## src/rtl/calc_pkg.sv

```systemverilog
// Shared definitions for the signed calculator datapath: default operand
// width, reconstructor state encoding and sign-magnitude field helpers.
package calc_pkg;

    localparam int unsigned CALC_W = 3;

    typedef enum logic [1:0] {
        IDLE = 2'd0,
        MUL  = 2'd1,
        ADD  = 2'd2,
        DONE = 2'd3
    } recon_state_e;

    // Sign bit of a w-bit sign-magnitude value held in the low bits of x.
    function automatic logic sm_sign(input logic [31:0] x, input int unsigned w);
        logic [31:0] t;
        t = x >> (w - 32'd1);
        return t[0];
    endfunction

    // Magnitude field (bits w-2..0) of a w-bit sign-magnitude value.
    function automatic logic [31:0] sm_mag(input logic [31:0] x, input int unsigned w);
        return x & ((32'd1 << (w - 32'd1)) - 32'd1);
    endfunction

endpackage

```

## src/rtl/sm_reconstruct_if.sv

```systemverilog
// Start/done handshake and operand/result bus of the dividend reconstructor.
interface sm_reconstruct_if #(
    parameter int unsigned W = calc_pkg::CALC_W
);
    logic             start;
    logic [W-1:0]     q;
    logic [W-1:0]     d;
    logic [W-1:0]     r;
    logic             busy;
    logic             done;
    logic [2*W-2:0]   dividend;
    logic             err;

    modport master (
        output start, q, d, r,
        input  busy, done, dividend, err
    );

    modport slave (
        input  start, q, d, r,
        output busy, done, dividend, err
    );
endinterface

```

## src/rtl/sm_recon_check.sv

```systemverilog
// Combinational legality check of a (quotient, divisor, remainder) triple
// against truncating sign-magnitude division.
module sm_recon_check
    import calc_pkg::*;
#(
    parameter int unsigned W = CALC_W
) (
    input  logic [W-1:0] q,
    input  logic [W-1:0] d,
    input  logic [W-1:0] r,
    output logic         err_c
);
    localparam int unsigned MAG_W = W - 1;

    logic [MAG_W-1:0] qm, dm, rm;
    logic             qs, ds, rs;

    always_comb begin
        qm = MAG_W'(sm_mag(32'(q), W));
        dm = MAG_W'(sm_mag(32'(d), W));
        rm = MAG_W'(sm_mag(32'(r), W));
        qs = sm_sign(32'(q), W);
        ds = sm_sign(32'(d), W);
        rs = sm_sign(32'(r), W);
    end

    // Remainder must be smaller than the divisor and, when both are nonzero,
    // share the sign of the quotient*divisor product.
    always_comb begin
        err_c = 1'b0;
        if (dm == '0)
            err_c = 1'b1;
        else if (rm >= dm)
            err_c = 1'b1;
        else if ((qm != '0) && (rm != '0) && (rs != (qs ^ ds)))
            err_c = 1'b1;
    end
endmodule

```

## src/rtl/sm_reconstruct.sv

```systemverilog
// Sequential sign-magnitude dividend reconstructor: dividend = q*d + r by
// shift-add. Define RECON_CHECK_EN to include the input legality check (err).
module sm_reconstruct
    import calc_pkg::*;
#(
    parameter int unsigned W = CALC_W
) (
    input  logic              clk,
    input  logic              rst_n,
    sm_reconstruct_if.slave   bus
);
    localparam int unsigned MAG_W = W - 1;
    localparam int unsigned ACC_W = 2 * W - 2;
    localparam int unsigned CNT_W = (W > 2) ? $clog2(W) : 1;

    recon_state_e     state;
    logic [CNT_W-1:0] cnt;
    logic [MAG_W-1:0] q_sh;
    logic [ACC_W-1:0] d_sh;
    logic [MAG_W-1:0] rm_r;
    logic [ACC_W-1:0] acc;
    logic             sign_r;
    logic             err_r;

    logic [MAG_W-1:0] qm_c, dm_c, rm_c;
    logic             sign_c;
    logic             err_c;
    logic [ACC_W-1:0] mag_c;

    // Operand decode and the result sign as it will stand before zero fixup.
    always_comb begin
        qm_c   = MAG_W'(sm_mag(32'(bus.q), W));
        dm_c   = MAG_W'(sm_mag(32'(bus.d), W));
        rm_c   = MAG_W'(sm_mag(32'(bus.r), W));
        sign_c = (qm_c != '0) ? (sm_sign(32'(bus.q), W) ^ sm_sign(32'(bus.d), W))
                              : sm_sign(32'(bus.r), W);
    end

`ifdef RECON_CHECK_EN
    sm_recon_check #(.W(W)) u_check (
        .q     (bus.q),
        .d     (bus.d),
        .r     (bus.r),
        .err_c (err_c)
    );
`else
    assign err_c = 1'b0;
`endif

    assign mag_c = acc + ACC_W'(rm_r);

    // Control FSM and datapath; q is consumed LSB first while d moves left.
    always_ff @(posedge clk or negedge rst_n) begin
        if (!rst_n) begin
            state        <= IDLE;
            cnt          <= '0;
            q_sh         <= '0;
            d_sh         <= '0;
            rm_r         <= '0;
            acc          <= '0;
            sign_r       <= 1'b0;
            err_r        <= 1'b0;
            bus.busy     <= 1'b0;
            bus.done     <= 1'b0;
            bus.dividend <= '0;
            bus.err      <= 1'b0;
        end else begin
            bus.done <= 1'b0;
            unique case (state)
                IDLE: begin
                    if (bus.start) begin
                        q_sh     <= qm_c;
                        d_sh     <= ACC_W'(dm_c);
                        rm_r     <= rm_c;
                        sign_r   <= sign_c;
                        err_r    <= err_c;
                        acc      <= '0;
                        cnt      <= '0;
                        bus.busy <= 1'b1;
                        state    <= MUL;
                    end
                end
                MUL: begin
                    if (q_sh[0])
                        acc <= acc + d_sh;
                    q_sh <= q_sh >> 1;
                    d_sh <= d_sh << 1;
                    cnt  <= cnt + CNT_W'(1);
                    if (cnt == CNT_W'(W - 2))
                        state <= ADD;
                end
                ADD: begin
                    acc          <= mag_c;
                    bus.dividend <= {sign_r & (mag_c != '0), mag_c};
                    bus.err      <= err_r;
                    bus.done     <= 1'b1;
                    state        <= DONE;
                end
                DONE: begin
                    bus.busy <= 1'b0;
                    state    <= IDLE;
                end
            endcase
        end
    end
endmodule

```

## src/flat_wrapper.sv

```systemverilog
// flat-port wrapper written by rule: the top's interface ports become plain ports
module sm_reconstruct_flat import calc_pkg::*;
#(
    parameter int unsigned W = CALC_W
)
  (clk, rst_n, bus_start, bus_q, bus_d, bus_r, bus_busy, bus_done, bus_dividend, bus_err);
  sm_reconstruct_if #(.W(W)) bus_i ();
  input  logic clk;
  input  logic rst_n;
  input wire logic [$bits(bus_i.start)-1:0] bus_start;
  input wire logic [$bits(bus_i.q)-1:0] bus_q;
  input wire logic [$bits(bus_i.d)-1:0] bus_d;
  input wire logic [$bits(bus_i.r)-1:0] bus_r;
  output wire logic [$bits(bus_i.busy)-1:0] bus_busy;
  output wire logic [$bits(bus_i.done)-1:0] bus_done;
  output wire logic [$bits(bus_i.dividend)-1:0] bus_dividend;
  output wire logic [$bits(bus_i.err)-1:0] bus_err;
  assign bus_i.start = bus_start;
  assign bus_i.q = bus_q;
  assign bus_i.d = bus_d;
  assign bus_i.r = bus_r;
  assign bus_busy = bus_i.busy;
  assign bus_done = bus_i.done;
  assign bus_dividend = bus_i.dividend;
  assign bus_err = bus_i.err;
  sm_reconstruct #(.W(W)) u_core (.clk(clk), .rst_n(rst_n), .bus(bus_i));
endmodule
```

## config.mk

```make
export PLATFORM = ihp-sg13g2
export DESIGN_NAME = sm_reconstruct_flat
export DESIGN_NICKNAME = d
export VERILOG_FILES = /design/src/rtl/calc_pkg.sv /design/src/rtl/sm_reconstruct_if.sv /design/src/rtl/sm_recon_check.sv /design/src/rtl/sm_reconstruct.sv /design/src/flat_wrapper.sv
export SDC_FILE = /design/constraint.sdc
export NUM_CORES = 1
export LEC_CHECK = 0
export BUFFER_PORTS_ARGS = -buffer_cell sg13g2_buf_2
export CAP_MARGIN = 10
export CORE_MARGIN = 20
export CORE_UTILIZATION = 52
export CTS_CLUSTER_SIZE = 4
export DETAILED_ROUTE_END_ITERATION = 8
export GPL_ROUTABILITY_DRIVEN = 0
export PLACE_DENSITY = 0.87
export RECOVER_POWER = 25
export SLEW_MARGIN = 15
export SYNTH_ARGS = -nofsm -noshare
export SYNTH_HDL_FRONTEND = slang
export SYNTH_SLANG_ARGS = --single-unit
```

## constraint.sdc

```tcl
create_clock -name clk -period 1.4 [get_ports clk]
set_clock_uncertainty 0.1 [all_clocks]
set_input_delay 0.28 -clock clk [delete_from_list [all_inputs] [get_ports clk]]
set_output_delay 0.28 -clock clk [all_outputs]
set_load 0.01 [all_outputs]
```

**After elaboration in Yosys (flattened, before gate mapping)**

Cells that the tools add are included.

- Add/subtract/negate cells: 3
- Equal/unequal tests: 7
- Mux-type cells: 16
- Bitwise logic cells: 2
- Reduce and logical (&&, ||, !) cells: 11

Operator list:

| cell | count |
|---|---|
| $mux W4 | 3 |
| $pmux W4 S3 | 1 |
| $mux W2 | 4 |
| $pmux W2 S2 | 2 |
| $pmux W2 S4 | 1 |
| $pmux W4 S2 | 1 |
| $reduce_and A2 Y1 | 4 |
| $reduce_bool A2 Y1 | 3 |
| $add A4 B2 Y4 | 1 |
| $add A4 B4 Y4 | 1 |
| $eq A2 B1 Y1 const B | 2 |
| $eq A2 B2 Y1 const B | 2 |
| $ne A2 B1 Y1 const B | 2 |
| $reduce_bool A4 Y1 | 1 |
| $mux W1 | 3 |
| $reduce_and A3 Y1 | 1 |
| $reduce_bool A3 Y1 | 1 |
| $add A2 B1 Y2 const B | 1 |
| $logic_not A2 Y1 | 1 |
| $ne A2 B2 Y1 const B | 1 |
| $pmux W1 S2 | 1 |
| $and A1 B1 Y1 | 1 |
| $xor A1 B1 Y1 | 1 |

- Register bits after elaboration: 24
- Logic and storage cells: 49

**Longest topological paths before layout**

Gate-level depths: netlist of run 1.

- Depth in word-level cells: 3
- Mapped depth: 7
- Gate-level depth less buffers: 7

**Worst setup path after synthesis of run 1**

Ideal clock, no wire load.

- Path type: input to register
- From: input port bus_start
- To: register u_core.acc[2]
- Library setup time: 119 ps
- Arrival time: 834 ps
- Setup slack: 347 ps
- Stages on the path: 5
- Cells stage by stage: or2_1 a22oi_1 nor2_1 mux2_1 a21o_1

- Cells in the longest elaborated chain, start to end: 2

Ends and longest elaborated chain:

| item | line | source |
|---|---|---|
| from (decl) | flat_wrapper.sv:10 | `input wire logic [$bits(bus_i.start)-1:0] bus_start;` |
| $ne A2 B2 Y1 (no line) | -- |  |
| $reduce_and A3 Y1 (no line) | -- |  |
| to (signal assigned) | sm_reconstruct.sv:85 | `acc <= acc + d_sh;` |
| to (signal assigned) | sm_reconstruct.sv:93 | `acc <= mag_c;` |
| to (decl) | sm_reconstruct.sv:21 | `logic [ACC_W-1:0] acc;` |

Every way passes these cells.
A chain may end at the register's enable or synchronous reset.

**Worst setup path in the final report of run 1**

- From: register u_core.state[1]
- To: register u_core.acc[0]

- Cells in the longest elaborated chain, start to end: 3
- Elaborated cells on any way between the ends: 8
- Those cells by class: eq/ne: 4; mux: 1; reduce/logical: 3

Ends and longest elaborated chain:

| item | line | source |
|---|---|---|
| from (decl) | sm_reconstruct.sv:16 | `recon_state_e state;` |
| from (signal assigned) | sm_reconstruct.sv:55 | `state <= IDLE;` |
| from (signal assigned) | sm_reconstruct.sv:80 | `state <= MUL;` |
| from (signal assigned) | sm_reconstruct.sv:90 | `state <= ADD;` |
| $eq A2 B1 Y1, or another cell as far along | sm_reconstruct.sv:69 | `unique case (state)` |
| $ne A2 B1 Y1 (no line), or another cell as far along | -- |  |
| $reduce_and A3 Y1 (no line) | -- |  |

Parallel ways exist; a longest one is shown, timed or not.

==> flow_metrics.tcl, run 1 <==
set metrics [dict create \
    avgRoutedWirePerCell_microns 22.8 \
    worstSetupPathType "reg2reg" \
    multiInputGateArea_sq_um 1070 \
    cts_root_buffer "buf_2" \
    maxSlewViolCount 0 \
    insertedDiodeCount 0 \
    cap_viol_max_count 0 \
    port_buffers 18 \
    grt-ovfl-total 0 \
    tap_cells 0 \
    syn_to_final_growth_pct 8.65 \
    finalSetupViolCount 0 \
    fanout_violations 0 \
    finalWirelength_mm 3.97 \
    place_area_sq_um 2550 \
    cp.required_ns 1.38 \
    drc 0 \
    cts_resized 0 \
    path_max_fanout 8 \
    finalHoldViolCount 0 \
    clk_pin_slew_ns 0.06 \
    period_needed_ns 1.14 \
    viasPerCell 6.37 \
    grt_max_degree 9 \
    metal2_length_mm 2.16 \
    power.density_nw_per_um2 966 \
    cts_setup_buffers 0 \
    rsz0062_at_grt "no" \
    tns_ns 0 \
    place_inst 169 \
    fin_util 0.602 \
    final.period_utilization 0.816 \
    detail-route-antenna-nets 0 \
    cts_tree "done" \
    synthFlopType "dfrbpq_1" \
    initial_utilization 0.554 \
    final_cell_mix "o21ai_1, dfrbpq_1, buf_2" \
    slew_headroom 0.893 \
    insertion_delay_ns 0.20 \
    endpoint_kind "flip-flop" \
    first_global_vias 1054 \
    final_cells 174 \
    grt_pass1_wl_mm 6.37 \
    min_path_type "in2reg" \
    io_pins 20 \
    yosysWarningCount 1 \
    drive_gt1_frac 0.155 \
    ir_drop_mv 9.56 \
    hold_slack_ns 0.136 \
    fillers 231 \
    synth_seq_cells 24 \
    ys_seq_area_frac 0.492 \
    worstPathArrival_ns 1.12 \
    die_w_microns 108 \
    startpoint_type "flip-flop" \
    status "completed" \
    core_sq_um 4320 \
    ff_latch_area_sq_um 1180 \
    syn_area_per_cell_sq_um 16.4 \
    cp-startpoint "u_core.state[1]" \
    r2r_start "u_core.state[1]" \
    detailed_place_hpwl_mm 3.06 \
    drt-pass1-iter-count 4 \
    dr.first_iter.drc_count 102 \
    min_from "bus_r[1]" \
    ys_types 28 \
    die_h_microns 108 \
    postCtsHoldBufs 0 \
    fmax_mhz 876 \
    syn_area_sq_um 2390 \
    r2r_setup_slack_ns 0.26 \
    grt_usage 0.0522 \
    cts_buffer_depth 2 \
    htree_levels 2 \
    design_area_sq_um 2600 \
    synthCells 146 \
    die-area_sq_um 11600 \
    rows 17 \
    syn_nets 158 \
    wl_metal3_mm 1.66 \
    p_leak_nw 119 \
    nets 188 \
    cts_sinks 24 \
    wl_metal4_microns 151 \
    vias 1109 \
    antenna_found_initial 0 \
    cts_inserted_buffers 5 \
    worst_slew_pin_slew_ns 0.268 \
]
metal layers:
metal,GRT usage,vias to the layer above,part of all wire
Metal1,-,583,-
Metal2,0.142,486,0.54
Metal3,0.0755,40,0.42
Metal4,0,0,0.038
Metal5,0,-,0
final cells by class:
cell class	count	share of cell area
Sequential cell	24	0.453
Clock buffer	5	0.0175
Multi-Input combinational cell	104	0.411
Inverter	10	0.0209
Tie cell	1	0.00279
Timing Repair Buffer	30	0.0957
metrics by stage:
stage / setup slack [ns] / power (mW)
final: 0.258 / 2.51
after detailed placement: 0.175 / 2.32
after CTS: 0.257 / 2.52
after global placement: 0.209 / 2.27
after floorplan: 0.347 / 2.11
after global routing: 0.153 / 2.67
cell usage after synthesis, drive strengths merged (2+ instances only):
library cell  number  area [sq um]
nand3              3          27.2
nor2               8          58.1
nand2             16           116
o21ai             24           218
a21o               4          50.8
xnor2              7           102
dfrbpq            24          1180
a22oi             11           119
mux2               4          72.6
nand2b             2          18.1
or2                2          18.1
inv               10          54.4
a21oi              8          78.0
or3                2          25.4
nor3               2          32.7
a221oi             2          29.0
buf                7          87.1
and2               3          27.2
path summary, 6_finish.rpt:
path	end	cells past startpoint
worst min register to register	u_core.bus.dividend[4]	2
worst min-delay path	u_core.rm_r[1]	3
worst max-delay path	u_core.acc[0]	6
min in group asynchronous	u_core.d_sh[0]	1
max in group asynchronous	u_core.bus.dividend[1]	2
worst max register to register	u_core.acc[0]	6
flip-flops by register name, summed over array words and instances (netlist names):
| name | flops |
|---|---|
| u_core.acc | 4 |
| u_core.bus.busy | 1 |
| u_core.bus.dividend | 5 |
| u_core.bus.done | 1 |
| u_core.cnt | 2 |
| u_core.d_sh | 4 |
| u_core.q_sh | 2 |
| u_core.rm_r | 2 |
| u_core.sign_r | 1 |
| u_core.state | 2 |
cell families (layout without fill, tap and decap cells):
family,count (synthesis),after routing,synth area share
mux,4,4,0.0304
flops,24,24,0.492
other cells,1,1,0.00304
simple gates,43,43,0.160
compound gates,49,49,0.207
buf+inv,17,45,0.0592
xor+xnor,8,8,0.0486
where the power goes:
group	total, mW	internal, mW	switching (mW)
Sequential	1.50	1.31	0.187
Combinational	0.801	0.362	0.439
Clock	0.209	0.0715	0.137
critical path, stage by stage, from the launching register on:
cell and delay (ns):
dfrbpq_1 0.26, buf_1 0.20, nor2_1 0.09, o21ai_1 0.09, nand2_1 0.07, mux2_1 0.13
o21ai_1 0.08
Power figures use the tool's default switching activity.
==> run 2, diff against run 1 <==
Settings changed: CORE_UTILIZATION 52 to 51, PLACE_DENSITY 0.87 to 0.89.
Clock period 1.4 ns to 1 ns, I/O delays scaled along.
==> run 2 against run 1 <==
The run now ends with negative setup slack unresolved. Critical path type unchanged. Sequential share of layout area decreased by 4.4 points. Worst hold slack got worse by 0.090 ns. Global-route usage is 0.39 points higher. Design area up 12%. Critical endpoint is now u_core.acc[3]. Power up 55%. Combinational power up 95%. Die area grew 1.2%. Core utilization increased by 6.0 points. First-iteration DRC count down 38%. Via count is 15% higher.
==> flow_metrics.tcl, run 2 (synthesis results as in run 1) <==
set metrics [dict create \
    tap_cells 0 \
    final_cells 202 \
    initial_utilization 0.546 \
    insertedDiodeCount 0 \
    final.period_utilization 1.07 \
    cts_root_buffer "buf_2" \
    ff_latch_area_sq_um 1180 \
    path_max_fanout 3 \
    cap_viol_max_count 0 \
    die-area_sq_um 11800 \
    switchingPower_mw 1.22 \
    violations "negative setup slack" \
    cts_sinks 24 \
    top_register "u_core.bus.dividend" \
    cp.required_ns 0.98 \
    finalSetupViolCount 8 \
    drt-pass1-iter-count 4 \
    layout_setup_ws_ns -0.0736 \
    worstPathArrival_ns 1.06 \
    power.density_nw_per_um2 1350 \
    power.share.clock 0.074 \
    startpoint_type "flip-flop" \
    antenna_found_initial 0 \
    place_inst 193 \
    insertion_delay_ns 0.20 \
    p_seq_frac 0.525 \
    die_w_microns 108 \
    min_path_type "in2reg" \
    fanout_violations 0 \
    ir_drop_mv 13.9 \
    final_cell_mix "buf_2, buf_1, o21ai_1" \
    min_from "bus_r[1]" \
    first_global_vias 1231 \
    r2r_start "u_core.state[0]" \
    dr.first_iter.drc_count 63 \
    p_leak_nw 107 \
    finalHoldViolCount 0 \
    endpoint_kind "flip-flop" \
    cp-startpoint "u_core.state[0]" \
    comb_power_share 0.401 \
    finalWirelength_mm 4.65 \
    avgRoutedWirePerCell_microns 23.0 \
    swShare 0.312 \
    cts_inserted_buffers 5 \
    rows 17 \
    worst_slew_pin_slew_ns 0.220 \
    period_needed_ns 1.07 \
    fillers 237 \
    drc 0 \
    post-place-ws_ns -0.111 \
    maxSlewViolCount 0 \
    port_buffers 18 \
    grt_pass1_wl_mm 7.43 \
    grt_usage 0.0561 \
    nets 216 \
    tns_ns -0.313 \
    status "finished with violations" \
    drive_gt1_frac 0.248 \
    grt_max_degree 9 \
    viasPerCell 6.30 \
    detail-route-antenna-nets 0 \
    syn_to_final_growth_pct 21.2 \
    largestRegisters "u_core.bus.dividend x5, u_core.acc x4, u_core.d_sh x4" \
    fmax_mhz 931 \
    rsz0062_at_grt "yes" \
    worstSetupPathType "reg2reg" \
    htree_levels 2 \
    cts_tree "done" \
    die_h_microns 108 \
    slew_headroom 0.912 \
    grt-ovfl-total 0 \
    detailed_place_hpwl_mm 3.56 \
    io_pins 20 \
    multiInputGateArea_sq_um 1100 \
    internal_power_mw 2.68 \
    vias 1273 \
    cts_buffer_depth 2 \
    largest_register_ffs 5 \
    clk_pin_slew_ns 0.07 \
    core_sq_um 4380 \
]
## run 2: final cells by class
| cell class | count | share of cell area |
|---|---|---|
| Multi-Input combinational cell | 104 | 0.379 |
| Sequential cell | 24 | 0.409 |
| Timing Repair Buffer | 58 | 0.175 |
| Tie cell | 1 | 0.00250 |
| Inverter | 10 | 0.0188 |
| Clock buffer | 5 | 0.0157 |
## run 2: final timing paths
check                                               to  slack, ns  cells after the start
worst max-delay path                     u_core.acc[3]      -0.07                      5
worst min-delay path                    u_core.rm_r[1]       0.05                      3
worst max register to register           u_core.acc[3]      -0.07                      5
worst min register to register  u_core.bus.dividend[1]       0.19                      2
max in group asynchronous                u_core.acc[3]       0.30                      2
min in group asynchronous              u_core.state[1]       0.21                      1
## run 2: power groups by stage
stage / logic [mW] / clock network [mW] / registers [mW]
5_1_grt: 1.72 / 0.332 / 2.08
2_1_floorplan: 0.911 / 0 / 2.04
4_1_cts: 1.50 / 0.299 / 2.04
3_5_place_dp: 1.38 / 0 / 2.06
3_3_place_gp: 1.32 / 0 / 2.03
6_report: 1.56 / 0.288 / 2.05
## run 2: metrics by stage
step | total power, mW | instance area [sq um] | utilization | hold slack [ns]
6_report | 3.90 | 2900 | 0.662 | 0.0457
3_5_place_dp | 3.43 | 2740 | 0.626 | 0.175
4_1_cts | 3.84 | 2880 | 0.657 | 0.0420
3_3_place_gp | 3.35 | 2740 | 0.626 | 0.171
2_1_floorplan | 2.95 | 2400 | - | 0.180
5_1_grt | 4.13 | 2900 | 0.662 | 0.0247
## run 2: timing repair
| action | CTS | global route |
|---|---|---|
| pin swaps | 7 | 3 |
| resized for setup | 15 | 5 |
| endpoints found under the setup margin | 19 | 16 |
| gates cloned | 0 | 0 |
| setup buffers | 4 | 0 |
| hold buffers | 0 | 0 |
## run 2: routing by layer
metal	global-route usage	vias to the layer above	wire [microns]
Metal5	0	-	20
Metal4	0.00445	2	224
Metal3	0.0765	49	1800
Metal2	0.155	581	2610
Metal1	-	641	-
## run 2: worst max-delay path: stages, from the launching register on
cell      delay (ns)
dfrbpq_2        0.21
nor2b_2         0.12
a22oi_1         0.15
buf_2           0.12
a221oi_1        0.15
nand3_1         0.10
==> run 3, diff against run 2 <==
--- a/config.mk
+++ b/config.mk
@@ -8,6 +8,8 @@
 export BUFFER_PORTS_ARGS = -buffer_cell sg13g2_buf_2
 export CAP_MARGIN = 10
+export CELL_PAD_IN_SITES_DETAIL_PLACEMENT = 1
+export CELL_PAD_IN_SITES_GLOBAL_PLACEMENT = 2
 export CORE_MARGIN = 20
-export CORE_UTILIZATION = 51
+export CORE_UTILIZATION = 34
 export CTS_CLUSTER_SIZE = 4
 export DETAILED_ROUTE_END_ITERATION = 8
@@ -15,4 +17,5 @@
 export PLACE_DENSITY = 0.89
 export RECOVER_POWER = 25
+export REMOVE_ABC_BUFFERS = 1
 export SLEW_MARGIN = 15
 export SYNTH_ARGS = -nofsm -noshare
==> constraint.sdc (replaced) <==
create_clock -name clk -period 1 [get_ports clk]
set_clock_uncertainty 0.1 [all_clocks]
set_input_delay 0.05 -clock clk [delete_from_list [all_inputs] [get_ports clk]]
set_output_delay 0.05 -clock clk [all_outputs]
set_load 0.01 [all_outputs]
==> run 3 against run 2 <==
The flow still finishes with violations (negative setup slack). Clock power up 36%. Power up 8.9%. Largest cell class unchanged. Worst hold slack better by 0.0099 ns. Fmax down 2.3%. Count of clock-buffer cells in the layout unchanged. Core utilization down 19 points. Wire length up 20%. Sequential power about the same. Die area up 30%.
==> flow_metrics.tcl, run 3 (synthesis results as in run 1) <==
set metrics [dict create \
    die-area_sq_um 15300 \
    violations "negative setup slack" \
    rows 21 \
    worst_slew_pin_slew_ns 0.222 \
    ir_drop_mv 5.66 \
    finalWirelength_mm 5.57 \
    syn_to_final_growth_pct 31.6 \
    finalHoldViolCount 0 \
    period_needed_ns 1.10 \
    largestRegisters "u_core.bus.dividend x5, u_core.acc x4, u_core.d_sh x4" \
    r2r_setup_slack_ns -0.1 \
    final.period_utilization 1.10 \
    core_sq_um 6630 \
    tns_ns -0.278 \
    rsz0062_at_grt "yes" \
    worstPathArrival_ns 1.07 \
    final_cells 214 \
    fanout_violations 0 \
    clk_pin_slew_ns 0.05 \
    startpoint_type "flip-flop" \
    layout_commonest_cell "buf_1" \
    nets 228 \
    hold_slack_ns 0.0557 \
    slew_headroom 0.912 \
    finalSetupViolCount 7 \
    tap_cells 0 \
    initial_utilization 0.361 \
    place_inst 193 \
    fin_util 0.475 \
    cap_viol_max_count 0 \
    cts_buffer_depth 2 \
    place_area_sq_um 2740 \
    antenna_found_initial 0 \
    fmax_mhz 910 \
    final_cell_mix "buf_1, o21ai_1, buf_2" \
    status "finished with violations" \
    grt_pass1_wl_mm 8.54 \
    grt-ovfl-total 0 \
    fillers 473 \
    cts_sinks 24 \
    cts_root_buffer "buf_4" \
    design_area_sq_um 3150 \
    cts_inserted_buffers 5 \
    cts_tree "done" \
    endpoint_kind "flip-flop" \
    min_path_type "in2reg" \
    insertion_delay_ns 0.20 \
    drive_gt1_frac 0.248 \
    top_register "u_core.bus.dividend" \
    worstSetupPathType "reg2reg" \
    cp.required_ns 0.97 \
    port_buffers 18 \
    viasPerCell 6.13 \
    avgRoutedWirePerCell_microns 26.0 \
    detail-route-antenna-nets 0 \
    insertedDiodeCount 0 \
    p_leak_nw 213 \
    io_pins 20 \
    path_max_fanout 7 \
    layout_setup_ws_ns -0.0985 \
    vias 1312 \
    largest_register_ffs 5 \
    die_w_microns 124 \
    power_mw 4.25 \
    htree_levels 2 \
    first_global_vias 1305 \
    maxSlewViolCount 0 \
    grt_usage 0.0491 \
    die_h_microns 124 \
    drc 0 \
    dr.first_iter.drc_count 111 \
    grt_max_degree 9 \
    detailed_place_hpwl_mm 4.05 \
    drt-pass1-iter-count 4 \
    post-place-ws_ns -0.134 \
    power.density_nw_per_um2 1350 \
]
==> run 3: cell type report <==
type                       instances  area [sq um]  area share
multi-input combinational        104          1100       0.349
sequential                        24          1190       0.378
clock buffer                       5          72.6      0.0231
inverter                          10          59.9      0.0190
timing repair buffer              70           720       0.229
tie                                1          7.26     0.00231
==> run 3: what timing repair did <==
| action | in CTS | in global routing |
|---|---|---|
| pin swaps | 11 | 12 |
| hold endpoints to repair | 10 | 0 |
| hold buffers | 7 | 0 |
| gates resized for setup | 21 | 13 |
| setup buffers | 4 | 6 |
| endpoints found under the setup margin | 21 | 15 |
==> run 3: path summary, 6_finish.rpt <==
check                      cells past startpoint              startpoint                endpoint
setup reg to reg                               5         u_core.state[0]           u_core.acc[3]
max in group asynchronous                      3                   rst_n          u_core.rm_r[1]
min in group asynchronous                      2                   rst_n           u_core.cnt[1]
hold reg to reg                                2  u_core.bus.dividend[2]  u_core.bus.dividend[2]
setup / recovery                               5         u_core.state[0]           u_core.acc[3]
hold / removal                                 5                bus_d[2]           u_core.sign_r
==> run 3: critical path: stages (launching register included) <==
cell      delay (ns)
dfrbpq_2        0.22
nor2b_2         0.12
buf_1           0.17
and2_1          0.16
nand4_1         0.13
nand3_1         0.08
==> run 3: layer usage <==
layer   share of wire  up-vias  routed length (microns)  GRT usage
Metal5              0        -                        0          0
Metal4          0.040        0                      223   0.000912
Metal3           0.38       37                     2140     0.0683
Metal2           0.58      607                     3200      0.136
Metal1              -      668                        -          -
==> run 3: power by group <==
group	internal, mW	switching [mW]
clock	0.185	0.208
combinational	0.870	0.903
sequential	1.87	0.212
total	2.92	1.32
